`config.mk`:
```
export PLATFORM = asap7
export DESIGN_NAME = lsu_mem_ctrl
export DESIGN_NICKNAME = d
export VERILOG_FILES = /design/src/rtl/mips_mem_pkg.sv /design/src/rtl/lsu_lane_align.sv /design/src/rtl/lsu_mem_ctrl.sv
export SDC_FILE = /design/constraint.sdc
export NUM_CORES = 1
export LEC_CHECK = 0
export BUFFER_PORTS_ARGS = -buffer_cell BUFx2_ASAP7_75t_R
export CORE_ASPECT_RATIO = 1.5
export CORE_MARGIN = 3
export CORE_UTILIZATION = 50
export CORNER = WC
export DETAILED_ROUTE_END_ITERATION = 8
export GPL_ROUTABILITY_DRIVEN = 0
export GPL_TIMING_DRIVEN = 0
export HOLD_SLACK_MARGIN = 5.0
export PLACE_DENSITY = 0.79
export SETUP_SLACK_MARGIN = 15.0
export SLEW_MARGIN = 20
export SYNTH_ARGS = -nofsm -noshare
export SYNTH_HDL_FRONTEND = slang
export SYNTH_SLANG_ARGS = --single-unit
```
`constraint.sdc`:
```
# times in ps, capacitances in fF
create_clock -name clk -period 750 [get_ports clk]
set_input_delay 37.5 -clock clk [delete_from_list [all_inputs] [get_ports clk]]
set_output_delay 37.5 -clock clk [all_outputs]
set_load 1 [all_outputs]
```
`src/rtl/mips_mem_pkg.sv`:
```
// Shared encodings for the load/store unit: access opcodes, controller FSM states
// and the misalignment rule used by the optional trap path.
package mips_mem_pkg;

    localparam int WORD_BYTES = 4;

    typedef enum logic [2:0] {
        OP_LW  = 3'd0,
        OP_LH  = 3'd1,
        OP_LHU = 3'd2,
        OP_LB  = 3'd3,
        OP_LBU = 3'd4,
        OP_SW  = 3'd5,
        OP_SH  = 3'd6,
        OP_SB  = 3'd7
    } op_e;

    typedef enum logic [1:0] {
        ST_IDLE  = 2'd0,
        ST_READ  = 2'd1,
        ST_WRITE = 2'd2,
        ST_RESP  = 2'd3
    } state_e;

    function automatic logic is_misaligned(input logic [2:0] op, input logic [1:0] lo);
        case (op)
            OP_LW, OP_SW:         return lo != 2'b00;
            OP_LH, OP_LHU, OP_SH: return lo[0];
            default:              return 1'b0;
        endcase
    endfunction

endpackage

```
`src/rtl/lsu_lane_align.sv`:
```
// Big-endian byte-lane steering: extracts/extends sub-word load data and merges
// sub-word store data into a previously read word.
module lsu_lane_align
    import mips_mem_pkg::*;
(
    input  logic [31:0] word,
    input  logic [1:0]  offset,
    input  logic [2:0]  op,
    input  logic [31:0] wdata,
    output logic [31:0] load_data,
    output logic [31:0] store_word
);

    logic [7:0]  lane      [4];
    logic [7:0]  st_lane   [4];
    logic [7:0]  byte_sel;
    logic [15:0] half_sel;

    // Lane 0 is the most significant byte of the word.
    for (genvar gi = 0; gi < WORD_BYTES; gi++) begin : g_lane
        localparam logic [1:0] LANE = 2'(gi);
        assign lane[gi] = word[31-8*gi -: 8];
        assign st_lane[gi] =
            (op == OP_SB && offset == LANE)      ? wdata[7:0] :
            (op == OP_SH && offset[1] == LANE[1]) ? (LANE[0] ? wdata[7:0] : wdata[15:8]) :
                                                    lane[gi];
    end

    assign store_word = {st_lane[0], st_lane[1], st_lane[2], st_lane[3]};
    assign byte_sel   = lane[offset];
    assign half_sel   = offset[1] ? word[15:0] : word[31:16];

    always_comb begin
        load_data = word;
        case (op)
            OP_LB:   load_data = {{24{byte_sel[7]}}, byte_sel};
            OP_LBU:  load_data = {24'd0, byte_sel};
            OP_LH:   load_data = {{16{half_sel[15]}}, half_sel};
            OP_LHU:  load_data = {16'd0, half_sel};
            default: load_data = word;
        endcase
    end

endmodule

```
`src/rtl/lsu_mem_ctrl.sv`:
```
// Load/store initiator between the MEM stage and a word-wide big-endian memory.
// Define MISALIGN_TRAP_EN to report misaligned accesses via resp_err instead of truncating.
module lsu_mem_ctrl
    import mips_mem_pkg::*;
#(
    parameter int ADDR_BITS = 8
) (
    input  logic        clk,
    input  logic        rst_n,
    input  logic        req_valid,
    output logic        req_ready,
    input  logic [2:0]  req_op,
    input  logic [31:0] req_addr,
    input  logic [31:0] req_wdata,
    output logic        resp_valid,
    output logic [31:0] resp_rdata,
    output logic        resp_err,
    output logic [31:0] mem_address,
    output logic [31:0] mem_writeData,
    output logic        mem_memwrite,
    output logic        mem_memread,
    input  logic [31:0] mem_out32
);

    state_e                 state_reg, state_next;
    logic [2:0]             op_reg;
    logic [ADDR_BITS-1:0]   addr_reg;
    logic [31:0]            wdata_reg;
    logic [31:0]            word_reg;
    logic [1:0]             offset;
    logic [31:0]            load_data;
    logic [31:0]            store_word;
    logic                   accept;
    logic                   is_store;
    logic                   unused_addr_bits;

    assign unused_addr_bits = ^req_addr[31:ADDR_BITS];
    assign accept   = (state_reg == ST_IDLE) && req_valid;
    assign is_store = (op_reg == OP_SW) || (op_reg == OP_SH) || (op_reg == OP_SB);

    // Alignment masking is a no-op for aligned requests, so it is safe in both builds.
    always_comb begin
        offset = addr_reg[1:0];
        if (op_reg == OP_LW || op_reg == OP_SW)
            offset = 2'b00;
        else if (op_reg == OP_LH || op_reg == OP_LHU || op_reg == OP_SH)
            offset[0] = 1'b0;
    end

    lsu_lane_align u_align (
        .word       (word_reg),
        .offset     (offset),
        .op         (op_reg),
        .wdata      (wdata_reg),
        .load_data  (load_data),
        .store_word (store_word)
    );

    always_ff @(posedge clk) begin
        if (!rst_n) begin
            state_reg <= ST_IDLE;
            op_reg    <= 3'd0;
            addr_reg  <= '0;
            wdata_reg <= 32'd0;
            word_reg  <= 32'd0;
        end else begin
            state_reg <= state_next;
            if (accept) begin
                op_reg    <= req_op;
                addr_reg  <= req_addr[ADDR_BITS-1:0];
                wdata_reg <= req_wdata;
            end
            if (state_reg == ST_READ)
                word_reg <= mem_out32;
        end
    end

`ifdef MISALIGN_TRAP_EN
    logic err_reg;

    always_ff @(posedge clk) begin
        if (!rst_n)
            err_reg <= 1'b0;
        else if (accept)
            err_reg <= is_misaligned(req_op, req_addr[1:0]);
    end

    assign resp_err = (state_reg == ST_RESP) && err_reg;
`else
    logic err_reg;
    assign err_reg  = 1'b0;
    assign resp_err = 1'b0;
`endif

    always_comb begin
        state_next = state_reg;
        case (state_reg)
            ST_IDLE: begin
                if (req_valid) begin
`ifdef MISALIGN_TRAP_EN
                    if (is_misaligned(req_op, req_addr[1:0]))
                        state_next = ST_RESP;
                    else
`endif
                    if (req_op == OP_SW)
                        state_next = ST_WRITE;
                    else
                        state_next = ST_READ;
                end
            end
            ST_READ:  state_next = (op_reg == OP_SH || op_reg == OP_SB) ? ST_WRITE : ST_RESP;
            ST_WRITE: state_next = ST_RESP;
            ST_RESP:  state_next = ST_IDLE;
            default:  state_next = ST_IDLE;
        endcase
    end

    // The write strobe is gated by rst_n so a reset landing on WRITE never commits.
    always_comb begin
        req_ready     = (state_reg == ST_IDLE);
        mem_memread   = (state_reg == ST_READ);
        mem_memwrite  = (state_reg == ST_WRITE) && rst_n;
        mem_address   = 32'd0;
        mem_writeData = 32'd0;
        resp_valid    = (state_reg == ST_RESP);
        resp_rdata    = 32'd0;
        if (state_reg == ST_READ || state_reg == ST_WRITE)
            mem_address = {{(32-ADDR_BITS){1'b0}}, addr_reg[ADDR_BITS-1:2], 2'b00};
        if (state_reg == ST_WRITE)
            mem_writeData = (op_reg == OP_SW) ? wdata_reg : store_word;
        if (state_reg == ST_RESP && !is_store && !err_reg)
            resp_rdata = load_data;
    end

endmodule

```
==> impl_results.md <==
* Initial Util at between 50% and 60%
* Later-pin clock latency in the skew report at roughly 95 ps
* Unique masters post-synth at 30
* FILL cells at approximately 930
* First-pass GRT wire length at approximately 3600 um
* Max Slew Vio Count at 0
* Max Freq at 1480 MHz
* CTS buffer count at 9
* Die X at about 16 um
* Row cnt at 56
* Count of final hold-check violations at 0
* Die ar. at approximately 350 sq um
* R2R Path Start: state_reg[0]
* Die Span Y at between 20 and 25 um
* R2R Setup Slk at about 320 ps
* Sequential fraction of design power at between 30 and 40%
* Commonest non-fill, non-tap cell in the layout: BUFx2
* Syn avg cell area at between 0.1 and 0.15 sq um
* Placed cells at approximately 1,000
* Cell Count, Final, Fillers Out at approximately 1,000
* Setup Skew at slightly below 8 ps
* Layout Nets at 1,007
* Drt total wl at 2540 um
* RSZ-0062 raised after global routing: no
* I/O Buffers at 150
* Max_cap viols at 0
* Post-Syn Area at roughly 81 sq um
* H-tree depth at 3
* Pre-antenna DRT Iters at 4
* Fin crit share at between 90% and 100%
* Top_reg_cell synth: DFFHQNx1
* Setup bufs post-CTS at 0
* Reg2reg end: wdata_reg[26]
* Combinational power share at 39.6%
* Core box area at between 150 and 200 sq um
* HPWL after detailed placement at around 2200 um
* Status: completed
* Number of routed nets with antenna violations at 0
* Reg area at roughly 22 sq um
* Worst setup startpoint: addr_reg[1]
* Vias per cell at 6.71
* Async SR Flop Fraction at 0%
* CTS tree: done
* Synth Warn # at 1
* Switching Share at 32.8%
* Setup CP Type: reg2out
* Required time worst endpoint at ~710 ps
* CP endpoint: mem_writeData[30]
* Leakage at ~1400 nW
* Root Driver: BUFx4
* GR Util All Layers at 8.35%
* Area Overhead vs Synth at 22.2%
* R2R depth at 6
* Clock Tree Buf Depth at 2
* Most frequent cells in the layout: BUFx2 (315), OA211x2 (110), DFFHQNx1 (77)
* # DRC at 0
* Hold WS at 13.6 ps
* Routed WL per cell at ~2.5 um
* Clk pwr share at a little under a quarter
* DR iter-0 viols at 201
* CP arrival at approximately 640 ps
* Syn Inst Count at approximately 700
* Antenna diode count at 0
* Largest net degree at the start of global routing at 14
* Endpoints failing setup at 0
* HP Class: in2reg
* Seq/Total Area, Yosys at around 28%
* Setup TNS at 0 ps
* Nature of the critical path endpoint: output port
* Power, Total at between 0.0003 and 0.0004 W
* Max VDD drop at 0.00148 V
* Cells resized by post-CTS repair at 0
* Synthesis-stage register bit count at just under 80
* Internal Power at 0.000241 W
* CTS clk-pin slew, worst paths at between 40 and 50 ps
* Aggregate global routing overflow at 0
* Final core occ at between 60 and 70%
* Switching power at ~0.00012 W
* CTS Sinks at 77
* Worst slew margin at around 52%
* # IOs at about 200
* Vias at 6,855
* Area of the multi-input gates at between 40 and 50 sq um
* Startpoint types: flip-flop
* Hold buffer count at cts at 3
* Fraction of layout cells with a size suffix above 1 at between 50% and 60%
* Power Density at 3650 nW/um^2
* Critical Path Fanout Max at 10
* Tmin final at 677 ps
* Slew @ Worst Pin at between 150 and 200 ps
* Number of global-route vias before repair at approximately 6,300
[through the flow]
step / setup slack [ps] / instance area (sq um)
floorplan: 255 / 81.9
CTS: 75.7 / 98.7
detailed placement: 186 / 96.1
global route: 58.0 / 98.7
global placement: 186 / 96.1
finish: 73.3 / 98.7
[layout make-up]
cell class                 count  share of cell area (%)
buffer                       171                    13.1
tie                           27                    1.20
inverter                      49                    2.20
tap                          112                    3.31
multi-input combinational    417                    43.7
clock buffer                  14                    2.22
sequential                    77                    22.7
timing repair buffer         153                    11.3
clock inverter                 2                   0.192
[worst min path at each step]
stage / start / end / slack, ps / cells after the start
global route: req_wdata[29] / wdata_reg[29] / 7 / 3
CTS: mem_out32[30] / word_reg[30] / 12 / 3
detailed placement: req_op[1] / state_reg[1] / 95 / 3
global placement: req_op[1] / state_reg[1] / 95 / 3
floorplan: req_op[1] / state_reg[1] / 69 / 2
finish: req_addr[0] / addr_reg[0] / 14 / 3
[critical path: stages, from the launching register on]
cell      delay, ps
DFFHQNx1        123
INVx2            47
OR5x1           104
BUFx6f           50
OA211x2          59
OR3x1            44
OA211x2          56
BUFx6f           27
BUFx2            30
[synthesized netlist by cell type, types with 2 or more instances]
library cell,n,area share (%)
NOR2x1,45,4.9
OAI21x1,6,0.87
BUFx4f,3,0.43
AO21x1,44,4.8
NAND2x1,67,7.3
OA222x2,7,1.5
INVx2,2,0.14
OR4x1,3,0.38
OA21x2,41,5.2
OR3x1,22,2.4
DFFHQNx1,77,28
OR5x1,2,0.29
OAI22x1,9,1.6
NAND3x1,2,0.40
INVx1,47,2.5
BUFx2,161,15
AOI21x1,7,1.0
AO221x1,7,1.3
AND3x1,5,0.54
BUFx3,3,0.32
OA22x2,8,1.4
OR2x2,8,0.87
BUFx6f,4,0.72
OA211x2,110,16
AND2x2,20,2.2
[kinds of logic after synthesis]
family / synth area share, %
other: 0.0542
and+or+nand+nor: 19.4
DFF: 27.8
xor gates and xnor gates: 0.397
AOI/OAI and AO/OA: 33.7
buffers and inverters: 18.7
[per-layer routing]
layer,track usage [%],wire (um)
M5,5.62,290
M3,16.6,1170
M7,0,0
M4,4.43,341
M2,14.4,743
M6,0,0
[power groups by stage]
stage	clock network (W)	logic, W	registers, W
3_5_place_dp	0	0.000141	0.000140
4_1_cts	0.0000817	0.000142	0.000136
2_1_floorplan	0	0.000119	0.000135
3_3_place_gp	0	0.000141	0.000140
5_1_grt	0.0000845	0.000150	0.000137
6_report	0.0000814	0.000143	0.000136
(Power assumes the default switching activity.)
